===== config.mk =====
export PLATFORM = ihp-sg13g2
export DESIGN_NAME = bram_port_arbiter_flat
export DESIGN_NICKNAME = d
export VERILOG_FILES = /design/src/rtl/bram_arb_pkg.sv /design/src/rtl/bram_port_arbiter_if.sv /design/src/rtl/rr_arbiter.sv /design/src/rtl/bram_port_arbiter.sv /design/src/flat_wrapper.sv
export SDC_FILE = /design/constraint.sdc
export NUM_CORES = 1
export LEC_CHECK = 0
export BUFFER_PORTS_ARGS = -buffer_cell sg13g2_buf_2
export CAP_MARGIN = 15
export CELL_PAD_IN_SITES_DETAIL_PLACEMENT = 1
export CELL_PAD_IN_SITES_GLOBAL_PLACEMENT = 2
export CORE_MARGIN = 25
export CORE_UTILIZATION = 15
export CTS_BUF_LIST = sg13g2_buf_8 sg13g2_buf_16
export CTS_CLUSTER_SIZE = 8
export DETAILED_ROUTE_END_ITERATION = 12
export GPL_TIMING_DRIVEN = 0
export PLACE_DENSITY = 0.82
export SLEW_MARGIN = 20
export SYNTH_ARGS = -nofsm -noshare
export SYNTH_HDL_FRONTEND = slang
export SYNTH_HIERARCHICAL = 1
export SYNTH_SLANG_ARGS = --single-unit
export TNS_END_PERCENT = 50

===== constraint.sdc =====
create_clock -name CLK -period 1.15 [get_ports CLK]
set_input_delay 0.1725 -clock CLK [delete_from_list [all_inputs] [get_ports CLK]]
set_output_delay 0.1725 -clock CLK [all_outputs]
set_load 0.01 [all_outputs]

===== src/rtl/bram_arb_pkg.sv =====
// Shared types and defaults for the BRAM port arbiter.
// Optional feature macro: BRAM_ARB_FWD_EN (same-cycle write-to-read forwarding).
package bram_arb_pkg;

  localparam int unsigned DefDataWidth = 32;
  localparam int unsigned DefAddrWidth = 8;
  localparam int unsigned DefNumReq    = 2;
  localparam int unsigned MaxNumReq    = 4;
  // Sized for the largest legal requester count so one type serves every build.
  localparam int unsigned ReqIdWidth   = $clog2(MaxNumReq);

  typedef logic [ReqIdWidth-1:0] req_id_t;

  // Registered read-response stage.
  typedef struct packed {
    logic                    pend;
    req_id_t                 id;
    logic                    fwd;
    logic [DefDataWidth-1:0] fwd_data;
  } rsp_stage_t;

  // Round-robin pointer advance: one past the granted requester, modulo n.
  function automatic req_id_t next_ptr(input req_id_t id, input int unsigned n);
    return (int'(id) + 1 >= int'(n)) ? '0 : req_id_t'(id + 1'b1);
  endfunction

endpackage


===== src/rtl/bram_port_arbiter_if.sv =====
// Requester-side bus of the BRAM port arbiter: request handshake and read response.
// Names are from the arbiter's point of view.
interface bram_port_arbiter_if
  import bram_arb_pkg::*;
#(
  parameter int unsigned NUM_REQ    = DefNumReq,
  parameter int unsigned ADDR_WIDTH = DefAddrWidth,
  parameter int unsigned DATA_WIDTH = DefDataWidth
);
  logic [NUM_REQ-1:0]            i_req_valid;
  logic [NUM_REQ-1:0]            i_req_write;
  logic [NUM_REQ*ADDR_WIDTH-1:0] i_req_addr;
  logic [NUM_REQ*DATA_WIDTH-1:0] i_req_data;
  logic [NUM_REQ-1:0]            o_req_ready;
  logic [NUM_REQ-1:0]            o_rsp_valid;
  logic [DATA_WIDTH-1:0]         o_rsp_data;

  modport master (
    output i_req_valid, i_req_write, i_req_addr, i_req_data,
    input  o_req_ready, o_rsp_valid, o_rsp_data
  );

  modport slave (
    input  i_req_valid, i_req_write, i_req_addr, i_req_data,
    output o_req_ready, o_rsp_valid, o_rsp_data
  );
endinterface


===== src/rtl/rr_arbiter.sv =====
// Round-robin arbiter: grants the first requester at or after i_ptr, wrapping modulo N.
module rr_arbiter
  import bram_arb_pkg::*;
#(
  parameter int unsigned N = DefNumReq
) (
  input  logic [N-1:0] i_req,
  input  req_id_t      i_ptr,
  output logic [N-1:0] o_grant,
  output req_id_t      o_grant_id,
  output logic         o_grant_any
);

  // Two passes: indices >= ptr first, then the wrapped-around indices below ptr.
  always_comb begin
    o_grant     = '0;
    o_grant_id  = '0;
    o_grant_any = 1'b0;
    for (int k = 0; k < int'(N); k++) begin
      if (!o_grant_any && (k >= int'(i_ptr)) && i_req[k]) begin
        o_grant[k]  = 1'b1;
        o_grant_id  = req_id_t'(k);
        o_grant_any = 1'b1;
      end
    end
    for (int k = 0; k < int'(N); k++) begin
      if (!o_grant_any && (k < int'(i_ptr)) && i_req[k]) begin
        o_grant[k]  = 1'b1;
        o_grant_id  = req_id_t'(k);
        o_grant_any = 1'b1;
      end
    end
  end

endmodule


===== src/rtl/bram_port_arbiter.sv =====
// Shares one BRAM (one write port, one read port) among NUM_REQ requesters with an
// independent round-robin arbiter per port; read data returns one cycle after grant.
// Optional feature macro: BRAM_ARB_FWD_EN forwards same-cycle same-address write data.
module bram_port_arbiter
  import bram_arb_pkg::*;
#(
  parameter int unsigned DATA_WIDTH = DefDataWidth,
  parameter int unsigned ADDR_WIDTH = DefAddrWidth,
  parameter int unsigned NUM_REQ    = DefNumReq
) (
  input  logic                  CLK,
  input  logic                  RST,
  bram_port_arbiter_if.slave    req_if,
  output logic                  o_bram_write,
  output logic [ADDR_WIDTH-1:0] o_bram_wrt_addr,
  output logic [DATA_WIDTH-1:0] o_bram_data,
  output logic                  o_bram_read,
  output logic [ADDR_WIDTH-1:0] o_bram_read_addr,
  input  logic [DATA_WIDTH-1:0] i_bram_data
);

  logic                  r_active;
  req_id_t               r_wr_ptr, r_rd_ptr;
  rsp_stage_t            r_rsp;
  rsp_stage_t            w_rsp_nxt;
  logic [NUM_REQ-1:0]    w_wr_req, w_rd_req, w_wr_grant, w_rd_grant;
  req_id_t               w_wr_id, w_rd_id;
  logic                  w_wr_any, w_rd_any;
  logic [ADDR_WIDTH-1:0] w_wr_addr, w_rd_addr;
  logic [DATA_WIDTH-1:0] w_wr_data;

  // r_active holds off all grants during reset and the first cycle after release.
  assign w_wr_req = r_active ? (req_if.i_req_valid &  req_if.i_req_write) : '0;
  assign w_rd_req = r_active ? (req_if.i_req_valid & ~req_if.i_req_write) : '0;

  rr_arbiter #(.N(NUM_REQ)) u_wr_arb (
    .i_req       (w_wr_req),
    .i_ptr       (r_wr_ptr),
    .o_grant     (w_wr_grant),
    .o_grant_id  (w_wr_id),
    .o_grant_any (w_wr_any)
  );

  rr_arbiter #(.N(NUM_REQ)) u_rd_arb (
    .i_req       (w_rd_req),
    .i_ptr       (r_rd_ptr),
    .o_grant     (w_rd_grant),
    .o_grant_id  (w_rd_id),
    .o_grant_any (w_rd_any)
  );

  assign req_if.o_req_ready = w_wr_grant | w_rd_grant;

  // Select the granted address/data by one-hot grant; zero when nothing is granted.
  always_comb begin
    w_wr_addr = '0;
    w_wr_data = '0;
    w_rd_addr = '0;
    for (int k = 0; k < int'(NUM_REQ); k++) begin
      if (w_wr_grant[k]) begin
        w_wr_addr = req_if.i_req_addr[k*ADDR_WIDTH +: ADDR_WIDTH];
        w_wr_data = req_if.i_req_data[k*DATA_WIDTH +: DATA_WIDTH];
      end
      if (w_rd_grant[k]) begin
        w_rd_addr = req_if.i_req_addr[k*ADDR_WIDTH +: ADDR_WIDTH];
      end
    end
  end

  assign o_bram_write     = w_wr_any;
  assign o_bram_wrt_addr  = w_wr_addr;
  assign o_bram_data      = w_wr_data;
  assign o_bram_read      = w_rd_any;
  assign o_bram_read_addr = w_rd_addr;

  // Next response-stage contents, including the optional forward capture.
  always_comb begin
    w_rsp_nxt      = '0;
    w_rsp_nxt.pend = w_rd_any;
    w_rsp_nxt.id   = w_rd_id;
`ifdef BRAM_ARB_FWD_EN
    w_rsp_nxt.fwd      = w_wr_any && w_rd_any && (w_wr_addr == w_rd_addr);
    w_rsp_nxt.fwd_data = DefDataWidth'(w_wr_data);
`else
    w_rsp_nxt.fwd      = 1'b0;
    w_rsp_nxt.fwd_data = '0;
`endif
  end

  // Pointers, response stage and the post-reset enable; reset drops any pending read.
  always_ff @(posedge CLK) begin
    if (RST) begin
      r_active <= 1'b0;
      r_wr_ptr <= '0;
      r_rd_ptr <= '0;
      r_rsp    <= '0;
    end else begin
      r_active <= 1'b1;
      if (w_wr_any) r_wr_ptr <= next_ptr(w_wr_id, NUM_REQ);
      if (w_rd_any) r_rd_ptr <= next_ptr(w_rd_id, NUM_REQ);
      r_rsp <= w_rsp_nxt;
    end
  end

  // Route the response to its issuer; data is zero when no response is valid.
  always_comb begin
    req_if.o_rsp_valid = '0;
    req_if.o_rsp_data  = '0;
    if (r_rsp.pend) begin
      for (int k = 0; k < int'(NUM_REQ); k++) begin
        if (r_rsp.id == req_id_t'(k)) req_if.o_rsp_valid[k] = 1'b1;
      end
      req_if.o_rsp_data = r_rsp.fwd ? DATA_WIDTH'(r_rsp.fwd_data) : i_bram_data;
    end
  end

endmodule

===== src/flat_wrapper.sv =====
// flat-port wrapper written by rule: the top's interface ports become plain ports
module bram_port_arbiter_flat import bram_arb_pkg::*;
#(
  parameter int unsigned DATA_WIDTH = DefDataWidth,
  parameter int unsigned ADDR_WIDTH = DefAddrWidth,
  parameter int unsigned NUM_REQ    = DefNumReq
)
  (CLK, RST, o_bram_write, o_bram_wrt_addr, o_bram_data, o_bram_read, o_bram_read_addr, i_bram_data, req_if_i_req_valid, req_if_i_req_write, req_if_i_req_addr, req_if_i_req_data, req_if_o_req_ready, req_if_o_rsp_valid, req_if_o_rsp_data);
  bram_port_arbiter_if #(.NUM_REQ(NUM_REQ), .ADDR_WIDTH(ADDR_WIDTH), .DATA_WIDTH(DATA_WIDTH)) req_if_i ();
  input  logic CLK;
  input  logic RST;
  output logic o_bram_write;
  output logic [ADDR_WIDTH-1:0] o_bram_wrt_addr;
  output logic [DATA_WIDTH-1:0] o_bram_data;
  output logic o_bram_read;
  output logic [ADDR_WIDTH-1:0] o_bram_read_addr;
  input  logic [DATA_WIDTH-1:0] i_bram_data;
  input wire logic [$bits(req_if_i.i_req_valid)-1:0] req_if_i_req_valid;
  input wire logic [$bits(req_if_i.i_req_write)-1:0] req_if_i_req_write;
  input wire logic [$bits(req_if_i.i_req_addr)-1:0] req_if_i_req_addr;
  input wire logic [$bits(req_if_i.i_req_data)-1:0] req_if_i_req_data;
  output wire logic [$bits(req_if_i.o_req_ready)-1:0] req_if_o_req_ready;
  output wire logic [$bits(req_if_i.o_rsp_valid)-1:0] req_if_o_rsp_valid;
  output wire logic [$bits(req_if_i.o_rsp_data)-1:0] req_if_o_rsp_data;
  assign req_if_i.i_req_valid = req_if_i_req_valid;
  assign req_if_i.i_req_write = req_if_i_req_write;
  assign req_if_i.i_req_addr = req_if_i_req_addr;
  assign req_if_i.i_req_data = req_if_i_req_data;
  assign req_if_o_req_ready = req_if_i.o_req_ready;
  assign req_if_o_rsp_valid = req_if_i.o_rsp_valid;
  assign req_if_o_rsp_data = req_if_i.o_rsp_data;
  bram_port_arbiter #(.DATA_WIDTH(DATA_WIDTH), .ADDR_WIDTH(ADDR_WIDTH), .NUM_REQ(NUM_REQ)) u_core (.CLK(CLK), .RST(RST), .req_if(req_if_i), .o_bram_write(o_bram_write), .o_bram_wrt_addr(o_bram_wrt_addr), .o_bram_data(o_bram_data), .o_bram_read(o_bram_read), .o_bram_read_addr(o_bram_read_addr), .i_bram_data(i_bram_data));
endmodule

After elaboration in Yosys (flattened, before gate mapping). Cells that the tools add are included.

Output and inout bits: 86. Register bits after elaboration: 8.

Reduce and logical (&&, ||, !) cells: 21. Bitwise logic cells: 4. $add $sub $neg: 4. Magnitude comparators: 10. Equal/unequal tests: 1. Multiplexer cells: 36.

Operators by type and width (count): two-way mux 32 bit (4); >= comparator 32 x 3 -> 1 bit, second input constant (2); two-way mux 8 bit (4); two-way mux 1 bit (19); two-way mux 2 bit (9); logical AND 1 bit (14); >= comparator 1 x 2 -> 1 bit, first input constant (4); < comparator 1 x 2 -> 1 bit, first input constant (4); adder 2 x 1 -> 3 bit, second input constant (2); logical NOT 1 bit (6); adder 2 x 1 -> 2 bit, second input constant (2); AND 2 bit (2); equality test 2 x 1 -> 1 bit, second input constant (1); logical NOT 2 bit (1); NOT 2 bit (1); bitwise OR 2 bit (1).

Depth between registers and ports, before layout. Gate-level depths: netlist of the first run.

Word-level depth: 20. Gate-level depth with buffers: 8. Gate-level depth less buffers: 7.

Hierarchy. The synthesis of the first run kept the hierarchy.

By module, submodules not included: bram_port_arbiter (times used 1, area an instance 2280.6 um2, cells an instance 228, sequential area each 293.9 um2); rr_arbiter (times used 2, area an instance 76.2 um2, cells an instance 9, sequential area each 0.0 um2).

Worst setup path before layout of the first run. No wires, ideal clock.

Kind: reg-to-output. Start point: reg u_core.r_active. End point: out o_bram_data[31]. Stages on the path, launching flop included: 9. Buffers on the path: 2. Setup slack: 109 ps. Arrival: 869 ps. Path through: dfrbpq_1 > and3_1 > nand3b_1 > and2_1 > buf_16 > buf_16 > nor2b_2 > a22oi_1 > inv_1.

Elaborated cells on any way between the ends: 19.

RTL lines: start: declaration (line bram_port_arbiter.sv:22) `logic r_active;`; start signal: assignment (line bram_port_arbiter.sv:93) `r_active <= 1'b0;`; start signal: assignment (line bram_port_arbiter.sv:98) `r_active <= 1'b1;`; two-way mux 2 bit (line bram_port_arbiter.sv:33) `assign w_wr_req = r_active ? (req_if.i_req_valid & req_if.i_req_write) : '0;`; named net u_core.w_wr_req[1] (line bram_port_arbiter.sv:26) `logic [NUM_REQ-1:0] w_wr_req, w_rd_req, w_wr_grant, w_rd_grant;`; logical AND 1 bit (line rr_arbiter.sv:20) `if (!o_grant_any && (k >= int'(i_ptr)) && i_req[k]) begin`; two-way mux 1 bit (line rr_arbiter.sv:20); logical NOT 1 bit (line rr_arbiter.sv:27) `if (!o_grant_any && (k < int'(i_ptr)) && i_req[k]) begin`; logical AND 1 bit (2 in a row) (line rr_arbiter.sv:27); two-way mux 1 bit (line rr_arbiter.sv:27); named net u_core.w_wr_grant[0] (line bram_port_arbiter.sv:26); two-way mux 32 bit (2 in a row) (line bram_port_arbiter.sv:60) `if (w_wr_grant[k]) begin`; end: declaration (line flat_wrapper.sv:14) `output logic [DATA_WIDTH-1:0] o_bram_data;`.

The timed path passes the listed nets, and every way through them passes these cells.

Worst setup path after layout of the first run.
Start point: reg u_core.r_active. End point: out o_bram_wrt_addr[5].

Word-level cells in the longest chain between the ends: 16. Elaborated cells on any way between the ends: 19.

Ends and longest elaborated chain: two-way mux 2 bit * (line bram_port_arbiter.sv:33); named net u_core.w_wr_req[0] (line bram_port_arbiter.sv:26); logical AND 1 bit (line rr_arbiter.sv:20); two-way mux 1 bit (line rr_arbiter.sv:20); logical NOT 1 bit (line rr_arbiter.sv:20); logical AND 1 bit (2 in a row) (line rr_arbiter.sv:20); two-way mux 1 bit (line rr_arbiter.sv:20); logical NOT 1 bit (line rr_arbiter.sv:27); logical AND 1 bit (2 in a row) (line rr_arbiter.sv:27); two-way mux 1 bit (line rr_arbiter.sv:27); logical NOT 1 bit (line rr_arbiter.sv:27); logical AND 1 bit (2 in a row) (line rr_arbiter.sv:27); two-way mux 1 bit * (line rr_arbiter.sv:27); named net u_core.w_wr_grant[1] (line bram_port_arbiter.sv:26); two-way mux 8 bit * (line bram_port_arbiter.sv:60); end: declaration (line flat_wrapper.sv:13) `output logic [ADDR_WIDTH-1:0] o_bram_wrt_addr;`.

Mark *: on every way through the listed nets, which the timed path passes. The rest lies on a longest branch.

==> impl_metrics.ini, run 1 <==
[critical_path]
crit_path_start = u_core/r_active
cpMostUsedCell = buf_16
crit_chain = and3_1 > a21oi_2 > buf_8 > buf_16 > buf_16 > buf_16 > buf_16 > o21ai_1 > buf_2
crit_fanout = 8
worstSetupStartpointType = register
slowest_delay_ps = 190
crit_required_ps = 980
critPathArrivalTime_ps = 1130
path_class = reg2out
end_kind = primary output
timing.rr.start = u_core/r_active
crit_slowest_cell = dfrbpq_2

[grt]
antenna_found_initial = 0
grt_max_degree = 9
grt_usage = 0.05862
grt_overflow = 0
grt_pass1_wl_um = 20100
grt_pass1_vias = 2380

[finish]
final_cell_count_no_fill = 490
nets = 610
fillers = 1276
syn_to_final_growth_pct = 113.9
insertedDiodeCount = 0
drive_gt1_frac = 0.5510

[placed_design]
port_buffers = 203
finalWeightedCongestion = 0.6330
place_ws_ps = -526.3
dp_hpwl_um = 13220
dp.cells = 474

[status]
outcome = finished, violations left
violations = setup timing

[timing]
fin_ws_ps = -156.6
relSlewSlack = 0.9455
rsz0062_at_grt = yes
fmax_ghz = 0.7654
tns_ps = -5059
worstMarginPinSlew_ps = 136.7
drv_fanout = 0
final_hold_viol_count = 0
fin_crit_ps = 1307
final_max_slew_viol_count = 0
finClkSkew_ps = 0.6749
period_share = 1.136
setup_viol = 50

[yosys]
synthTopCellsByCount = nand2_1 (94), o21ai_1 (46), and2_1 (34)
synth_warnings = 6
synthCells = 246
yosysTopAreaCell = nand2_1
synth-seq-area-share = 0.1208
synth.cell_area_mm2 = 0.002433
synth_top_area_share = 0.2804
synth.most_common_cell = nand2_1
synth_cell_types = 22
ys_ff_latch = 6
ys.flop_type = dfrbpq_1
synth_area_leaders = nand2_1 (28%), o21ai_1 (17%), and2_1 (13%)
syn_avg_cell_area_um2 = 9.891

[clock_network]
cts_buffer_depth = 2
postCtsHoldBufs = 0
cts_tree = done
cts.clk_slew.worst_paths_ps = 20
cts.sinks = 6
htreeDepth = 1
cts-root-buf = buf_8
cts_buffers = 3
clk_latency_ps = 120

[floorplanning]
io_pins = 204
num_rows = 33
die_area_mm2 = 0.03146
fp.dieW_um = 177.4
num_tap_cells = 0
start_util = 0.1539
core_mm2 = 0.01581
fp.dieH_um = 177.4

[pwr]
ir_drop_mv = 5.792
powerDensity_mw_per_mm2 = 208.8
power_leakage_nw = 660.1

[route]
postRouteAntennaNets = 0
wire_per_inst_um = 30.30
avgViaCountPerCell = 4.618
via_count = 2263
drt_first_pass_iters = 4
drt_iter0_drc = 93
route.detailed.drc = 0
wl_um = 14850

[flow_run]
max-cap-violations = 0

[worst_hold_path]
hold_class = in2reg
min-delay-start = RST
-- placed cells by master, fill, tap and decap left out --
cell / instances
buf_2: 213
inv_2: 2
nand3b_1: 2
a21oi_2: 2
buf_8: 15
nand2_2: 15
o21ai_1: 46
nor2b_1: 5
inv_1: 5
or2_1: 4
buf_16: 12
nand2_1: 79
and3_1: 1
buf_1: 17
tiehi: 6
nor3_1: 2
buf_4: 4
nor2_2: 2
and2_2: 2
a22oi_1: 2
and3_2: 1
and2_1: 32
dfrbpq_1: 5
dfrbpq_2: 1
nor2b_2: 1
a21oi_1: 2
nor2_1: 4
tielo: 6
nand2b_1: 2
-- metal layers --
metal	wire length, µm	vias up	track usage
Metal5	0	-	0
Metal4	59	0	0
Metal3	7103	12	0.09990
Metal1	-	1253	-
Metal2	7685	998	0.1385
-- final timing paths --
check	endpoint	slack, ps	cells after the start
setup / recovery	o_bram_wrt_addr[5]	-160	9
hold / removal	u_core/r_active	220	2
setup reg to reg	u_core/r_rd_ptr[0]	220	10
hold reg to reg	u_core/r_wr_ptr[0]	370	3
-- timing repair --
item / 4_1_cts / 5_1_grt
pin swaps: 22 / 10
gates resized for setup: 68 / 13
endpoints found under the setup margin: 50 / 50
setup buffers: 14 / 0
-- final cells by class --
| cell class | count | area, µm² | share of cell area |
|---|---|---|---|
| timing repair buffer | 234 | 2471 | 0.4749 |
| multi-input combinational | 204 | 1767 | 0.3396 |
| buffer | 24 | 469.9 | 0.09031 |
| sequential | 6 | 295.7 | 0.05683 |
| tie | 12 | 87.09 | 0.01674 |
| clock buffer | 3 | 70.76 | 0.01360 |
| inverter | 7 | 41.73 | 0.008020 |
-- report_power, final --
group	internal [mW]	total, mW	switching (mW)
Clock	0.191	0.253	0.0613
Combinational	0.310	0.537	0.227
Sequential	0.293	0.297	0.00333
Total	0.795	1.09	0.291
-- worst max-delay path, delay by kind of cell (launching register included) --
kind	cells	cell delay [ps]
flip-flops	1	190
AND/OR/NAND/NOR	1	140
AO/OA/AOI/OAI	2	180
buffers and inverters	6	490
-- per-stage QoR --
step                      hold WS, ps  utilization  power, mW  instance area, µm²
after global placement          340.3       0.2741     0.7300                4333
after floorplan                 223.3            -     0.4721                2491
after detailed placement        348.3       0.2819     0.7512                4456
after CTS                       219.0       0.3253      1.086                5142
after global routing            235.0       0.3292      1.143                5204
final                           216.6       0.3292      1.087                5204
-- cells by family (layout without fill, tap and decap cells) --
logic type             after synthesis  count (layout)  synth area share
other                                4              12           0.01193
AO/OA/AOI/OAI                       52              52            0.1954
flip-flops                           6               6            0.1208
AND/OR/NAND/NOR                    152             152            0.4996
buffers and inverters               32             268            0.1723
-- sequential cells by signal, summed over array words and instances, names as in the netlist --
register         count
u_core/r_rsp         3
u_core/r_active      1
u_core/r_rd_ptr      1
u_core/r_wr_ptr      1
No activity file was read; power rests on OpenSTA's default activity.
==> inputs of run 2 (changes only) <==
--- a/config.mk
+++ b/config.mk
@@ -10,15 +10,14 @@
 export CELL_PAD_IN_SITES_DETAIL_PLACEMENT = 1
 export CELL_PAD_IN_SITES_GLOBAL_PLACEMENT = 2
 export CORE_MARGIN = 25
-export CORE_UTILIZATION = 15
+export CORE_UTILIZATION = 14
 export CTS_BUF_LIST = sg13g2_buf_8 sg13g2_buf_16
 export CTS_CLUSTER_SIZE = 8
 export DETAILED_ROUTE_END_ITERATION = 12
 export GPL_TIMING_DRIVEN = 0
-export PLACE_DENSITY = 0.82
+export PLACE_DENSITY = 0.81
 export SLEW_MARGIN = 20
 export SYNTH_ARGS = -nofsm -noshare
 export SYNTH_HDL_FRONTEND = slang
-export SYNTH_HIERARCHICAL = 1
 export SYNTH_SLANG_ARGS = --single-unit
 export TNS_END_PERCENT = 50
==> run 2 against run 1 <==
Against the previous run: the run now ends clean; sequential share of layout area down 0.59 points; register-to-register slack better by 80 ps; via count up 0.31%.
==> impl_metrics.ini, run 2 <==
[status]
outcome = completed

[timing]
final_hold_viol_count = 0
final_max_slew_viol_count = 0
fin_crit_ps = 1149
period_share = 0.9995
finClkSkew_ps = 0.9452
setup_viol = 0
rsz0062_at_grt = yes
drv_fanout = 0
worstMarginPinSlew_ps = 174.9
tns_ps = 0
fmax_ghz = 0.8700
relSlewSlack = 0.9302

[critical_path]
crit_fanout = 8
slowest_delay_ps = 180
worstSetupStartpointType = register
crit_required_ps = 980
crit_slowest_cell = dfrbpq_2
rr_worst_depth = 6
crit_chain = nand3b_1 > nand4_1 > buf_4 > buf_8 > buf_16 > o21ai_1 > buf_2
r2r_slack_ps = 300
end_kind = primary output
path_class = reg2out
critPathArrivalTime_ps = 980

[yosys]
synth_simple_gate_area_frac = 0.4332
ys_ff_latch = 5
synth-compound-area-share = 0.2303
synthCells = 228
synthTopCellsByCount = o21ai_1 (51), nand3_1 (42), inv_1 (36)
synth_comb_area_leader = simple AND/OR/NAND/NOR gates
synth.most_common_cell = o21ai_1
synth_cell_types = 22
ys.flop_type = dfrbpq_1
syn_avg_cell_area_um2 = 9.884
synth_area_leaders = o21ai_1 (21%), nand3_1 (17%), and2_1 (14%)
synth-seq-area-share = 0.1087
yosysTopAreaCell = o21ai_1
synth_warnings = 1
synthMuxAreaShare = 0
synth_top_area_share = 0.2053
synth.cell_area_mm2 = 0.002253
synth_xor_area_frac = 0

[finish]
fillers = 1279
mostFrequentLayoutCells = buf_2 (211), o21ai_1 (51), nand3_1 (42), inv_1 (36), and2_1 (35)
layout_commonest_cell = buf_2
nets = 590
final_cell_count_no_fill = 471
top_register = u_core.r_rsp
insertedDiodeCount = 0
syn_to_final_growth_pct = 116.7
largest_register_ffs = 2
drive_gt1_frac = 0.5244

[clock_network]
cts.clk_slew.worst_paths_ps = 20
postCtsHoldBufs = 0
cts_buffer_depth = 2
cts_tree = done
cts_buffers = 3
cts-root-buf = buf_8
cts.sinks = 5
clk_latency_ps = 120
htreeDepth = 1

[floorplanning]
die_area_mm2 = 0.03128
fp.dieH_um = 176.9
core_mm2 = 0.01575
start_util = 0.1431
io_pins = 204
fp.dieW_um = 176.9
num_rows = 33
num_tap_cells = 0

[route]
route.detailed.drc = 0
postRouteAntennaNets = 0
drt_first_pass_iters = 4
drt_iter0_drc = 71
wl_metal3_um = 6990
wl_metal4_um = 62
drt-metal2-wl_um = 7613
via_count = 2270
wl_um = 14670
wire_per_inst_um = 31.14
avgViaCountPerCell = 4.820

[pwr]
power_frac_seq = 0.246
powerDensity_mw_per_mm2 = 205.9
p_int_mw = 0.7238
pwr-share-clk = 0.251
p_switching_mw = 0.2810
power_leakage_nw = 669.8
ir_drop_mv = 3.008
switching_share = 0.2795
share_comb_of_total_power = 0.502

[placed_design]
finalWeightedCongestion = 0.6361
dp.cells = 453
dp_hpwl_um = 13190
port_buffers = 203

[grt]
grt_pass1_vias = 2509
grt_overflow = 0
antenna_found_initial = 0
grt_usage = 0.05985
grt_max_degree = 9
grt_pass1_wl_um = 20430

[flow_run]
max-cap-violations = 0

[worst_hold_path]
hold_class = in2reg
hold_depth = 2
[run 2: changes by cell type in the layout (fill, tap and decap cells not counted), moves of 4 or more]
cell	change
nand2_1	-69
nand2_2	-15
nand4_1	+9
tielo	-6
o21ai_1	+5
buf_4	+7
inv_1	+31
nand3_1	+42
or2_1	-4
[run 2: final timing paths]
path                            from                 end
setup reg to reg     u_core.r_active    u_core.r_rsp[35]
hold reg to reg   u_core.r_rd_ptr[0]  u_core.r_rd_ptr[0]
hold / removal                   RST  u_core.r_rd_ptr[0]
setup / recovery  u_core.r_wr_ptr[0]      o_bram_data[1]
[run 2: final cells by class]
cell class / count / area (µm²) / area share
buffer: 22 / 393.7 / 0.08061
clock buffer: 3 / 70.76 / 0.01449
clock inverter: 1 / 5.443 / 0.001114
inverter: 36 / 197.8 / 0.04049
multi-input combinational: 163 / 1501 / 0.3072
sequential: 5 / 248.6 / 0.05089
tie: 5 / 36.29 / 0.007429
timing repair buffer: 236 / 2431 / 0.4978
[run 2: power groups by stage]
stage	clock (mW)	combinational, mW	sequential [mW]
after floorplan	0	0.167	0.247
after global placement	0	0.423	0.248
after detailed placement	0	0.443	0.248
after CTS	0.258	0.478	0.248
after global routing	0.268	0.550	0.248
final	0.253	0.505	0.248
[run 2: logic make-up after synthesis]
| logic type | count (synthesis) |
|---|---|
| AO/OA/AOI/OAI | 56 |
| buffers and inverters | 59 |
| flip-flops | 5 |
| other | 1 |
| AND/OR/NAND/NOR | 107 |
[run 2: metrics by stage]
step / hold slack [ps] / cell area (µm²) / total power [mW] / worst slack (ps) / utilization
after detailed placement: 317.3 / 4255 / 0.6907 / -130.1 / 0.2702
final: 193.7 / 4884 / 1.005 / 0.5633 / 0.3102
after floorplan: 228.3 / 2283 / 0.4141 / 285.4 / -
after CTS: 188.5 / 4609 / 0.9831 / -28.35 / 0.2927
after global routing: 200.7 / 4884 / 1.067 / -87.24 / 0.3102
after global placement: 314.0 / 4124 / 0.6709 / 48.34 / 0.2619
[run 2: worst max-delay path, delay by kind of cell, from the launching register on]
family                 cells  cell delay (ps)
AOI/OAI and AO/OA          1              100
buffers and inverters      4              400
DFF                        1              180
and+or+nand+nor            2              180
[run 2: routing by layer]
layer,part of all wire,vias up,global-route usage
Metal5,0,-,0
Metal3,0.48,20,0.1006
Metal2,0.52,1007,0.1432
Metal1,-,1243,-
Metal4,0.0042,0,0
[run 2: what timing repair did]
action / in CTS / in global routing
resized for setup: 35 / 24
setup endpoints to repair: 46 / 60
pin swaps: 9 / 17
hold endpoints to repair: 0 / 0
setup buffers: 8 / 8
==> inputs of run 3 (changes only) <==
--- a/config.mk
+++ b/config.mk
@@ -5,18 +5,19 @@
 export SDC_FILE = /design/constraint.sdc
 export NUM_CORES = 1
 export LEC_CHECK = 0
+export ABC_AREA = 1
 export BUFFER_PORTS_ARGS = -buffer_cell sg13g2_buf_2
 export CAP_MARGIN = 15
 export CELL_PAD_IN_SITES_DETAIL_PLACEMENT = 1
 export CELL_PAD_IN_SITES_GLOBAL_PLACEMENT = 2
-export CORE_MARGIN = 25
+export CORE_MARGIN = 18
 export CORE_UTILIZATION = 14
 export CTS_BUF_LIST = sg13g2_buf_8 sg13g2_buf_16
 export CTS_CLUSTER_SIZE = 8
 export DETAILED_ROUTE_END_ITERATION = 12
 export GPL_TIMING_DRIVEN = 0
 export PLACE_DENSITY = 0.81
-export SLEW_MARGIN = 20
+export SLEW_MARGIN = 10
 export SYNTH_ARGS = -nofsm -noshare
 export SYNTH_HDL_FRONTEND = slang
 export SYNTH_SLANG_ARGS = --single-unit
==> run 3 against run 2 <==
Against the previous run: via count up 9.6%; global-route usage up 0.71 points; flip-flop and latch count unchanged; critical path depth up 2; count of clock-buffer cells in the layout unchanged; highest routed layer unchanged; combinational power about the same; synthesized cell count up 18%; clock skew up 1.4 ps; area after synthesis up 4.3%; die area down 12%; the flow now finishes with violations (setup timing); design area up 7.6%; routed wire length up 0.34%.
==> impl_metrics.ini, run 3 <==
[floorplanning]
num_rows = 34
fp.dieH_um = 165.6
num_tap_cells = 0
core_mm2 = 0.01659
fp.dieW_um = 165.6
io_pins = 204
die_area_mm2 = 0.02741
start_util = 0.1416

[grt]
antenna_found_initial = 0
grt_usage = 0.06694
grt_overflow = 0
grt_pass1_vias = 2679
grt_pass1_wl_um = 20200
grt_max_degree = 9

[pwr]
powerDensity_mw_per_mm2 = 192.8
total_power_mw = 1.013
power_leakage_nw = 692.0
ir_drop_mv = 4.700

[timing]
tns_ps = -3498
worstMarginPinSlew_ps = 154.6
fin_crit_ps = 1256
period_share = 1.092
setup_viol = 41
fin_ws_ps = -106.2
final_max_slew_viol_count = 0
drv_fanout = 0
relSlewSlack = 0.9383
finClkSkew_ps = 2.317
final_hold_viol_count = 0
whs_ps = 193.8
fmax_ghz = 0.7961
rsz0062_at_grt = yes

[route]
wl_um = 14720
avgViaCountPerCell = 4.730
wire_per_inst_um = 27.98
drt-metal2-wl_um = 7617
drt_iter0_drc = 120
drt_first_pass_iters = 4
route.detailed.drc = 0
postRouteAntennaNets = 0
wl_metal4_um = 50
wl_metal3_um = 7047
via_count = 2488

[critical_path]
crit_fanout = 8
worstSetupStartpointType = register
crit_required_ps = 980
slowest_delay_ps = 200
path_depth = 9
crit_buf_inv = 4
crit_slowest_cell = dfrbpq_2
cp_top_family = buffers and inverters
path_class = reg2out
rr_worst_depth = 7
crit_chain = nand2_2 > nor2b_2 > buf_8 > nand2_2 > buf_8 > buf_16 > nand3_1 > nand2_1 > buf_2
critPathArrivalTime_ps = 1080
end_kind = primary output

[finish]
final_core_util = 0.3166
largest_register_ffs = 2
final_cell_count_no_fill = 526
drive_gt1_frac = 0.5171
nets = 645
syn_to_final_growth_pct = 123.6
insertedDiodeCount = 0
fin_area_mm2 = 0.005255
layout_commonest_cell = buf_2
mostFrequentLayoutCells = buf_2 (225), nand3_1 (96), nand2_1 (84), inv_1 (39), buf_8 (25)
top_register = u_core.r_rsp

[yosys]
syn_avg_cell_area_um2 = 8.702
synth_area_leaders = nand3_1 (37%), nand2_1 (27%), dfrbpq_1 (10%)
yosysTopAreaCell = nand3_1
synth-seq-area-share = 0.1042
synth.most_common_cell = nand3_1
synthTopCellsByCount = nand3_1 (96), nand2_1 (88), inv_1 (38)
synthCells = 270
synth_cell_types = 13
ys_ff_latch = 5
synth_warnings = 1
synth_top_area_share = 0.3707
ys.flop_type = dfrbpq_1
synth.cell_area_mm2 = 0.002350

[status]
violations = setup timing
outcome = finished, violations left

[clock_network]
cts_tree = done
cts-root-buf = buf_8
clk_latency_ps = 120
cts_buffers = 3
htreeDepth = 1
cts.sinks = 5
cts.clk_slew.worst_paths_ps = 20
cts_buffer_depth = 2

[placed_design]
place_ws_ps = -174.8
finalWeightedCongestion = 0.5976
dp.cells = 500
placed_area_mm2 = 0.004387
port_buffers = 203
dp_hpwl_um = 12750

[worst_hold_path]
hold_depth = 2
hold_class = in2reg

[flow_run]
max-cap-violations = 0
==> run 3: layout make-up <==
class,instances,area (µm²)
Sequential cell,5,246.8
Fill cell,1373,11340
Multi-Input combinational cell,202,1704
Timing Repair Buffer,248,2615
Clock buffer,3,70.76
Tie cell,5,36.29
Buffer,24,370.1
Inverter,38,206.8
Clock inverter,1,5.443
==> run 3: worst paths after layout <==
path	start	to	slack, ps
setup / recovery	u_core.r_active	o_bram_data[24]	-110
setup reg to reg	u_core.r_active	u_core.r_wr_ptr[0]	260
hold / removal	RST	u_core.r_rsp[33]	190
hold reg to reg	u_core.r_rd_ptr[0]	u_core.r_rd_ptr[0]	350
==> run 3: cell families after synthesis <==
logic type	share of synthesized area
other	0.003089
AO/OA/AOI/OAI	0.007722
buffers and inverters	0.1768
AND/OR/NAND/NOR	0.7081
flip-flops	0.1042
==> run 3: routing by layer <==
layer	up-vias	track usage	part of all wire
Metal5	-	0	0
Metal3	21	0.1131	0.48
Metal1	1371	-	-
Metal2	1096	0.1595	0.52
Metal4	0	0	0.0034
==> run 3: report_power, final <==
part	internal (mW)	total, mW	switching (mW)
Clock	0.194	0.259	0.0646
Combinational	0.283	0.507	0.224
Sequential	0.244	0.248	0.00336
==> run 3: timing repair <==
item / 4_1_cts / 5_1_grt
setup buffers: 12 / 10
endpoints found under the setup margin: 50 / 67
pin swaps: 8 / 10
resized for setup: 49 / 42
hold buffers: 0 / 0
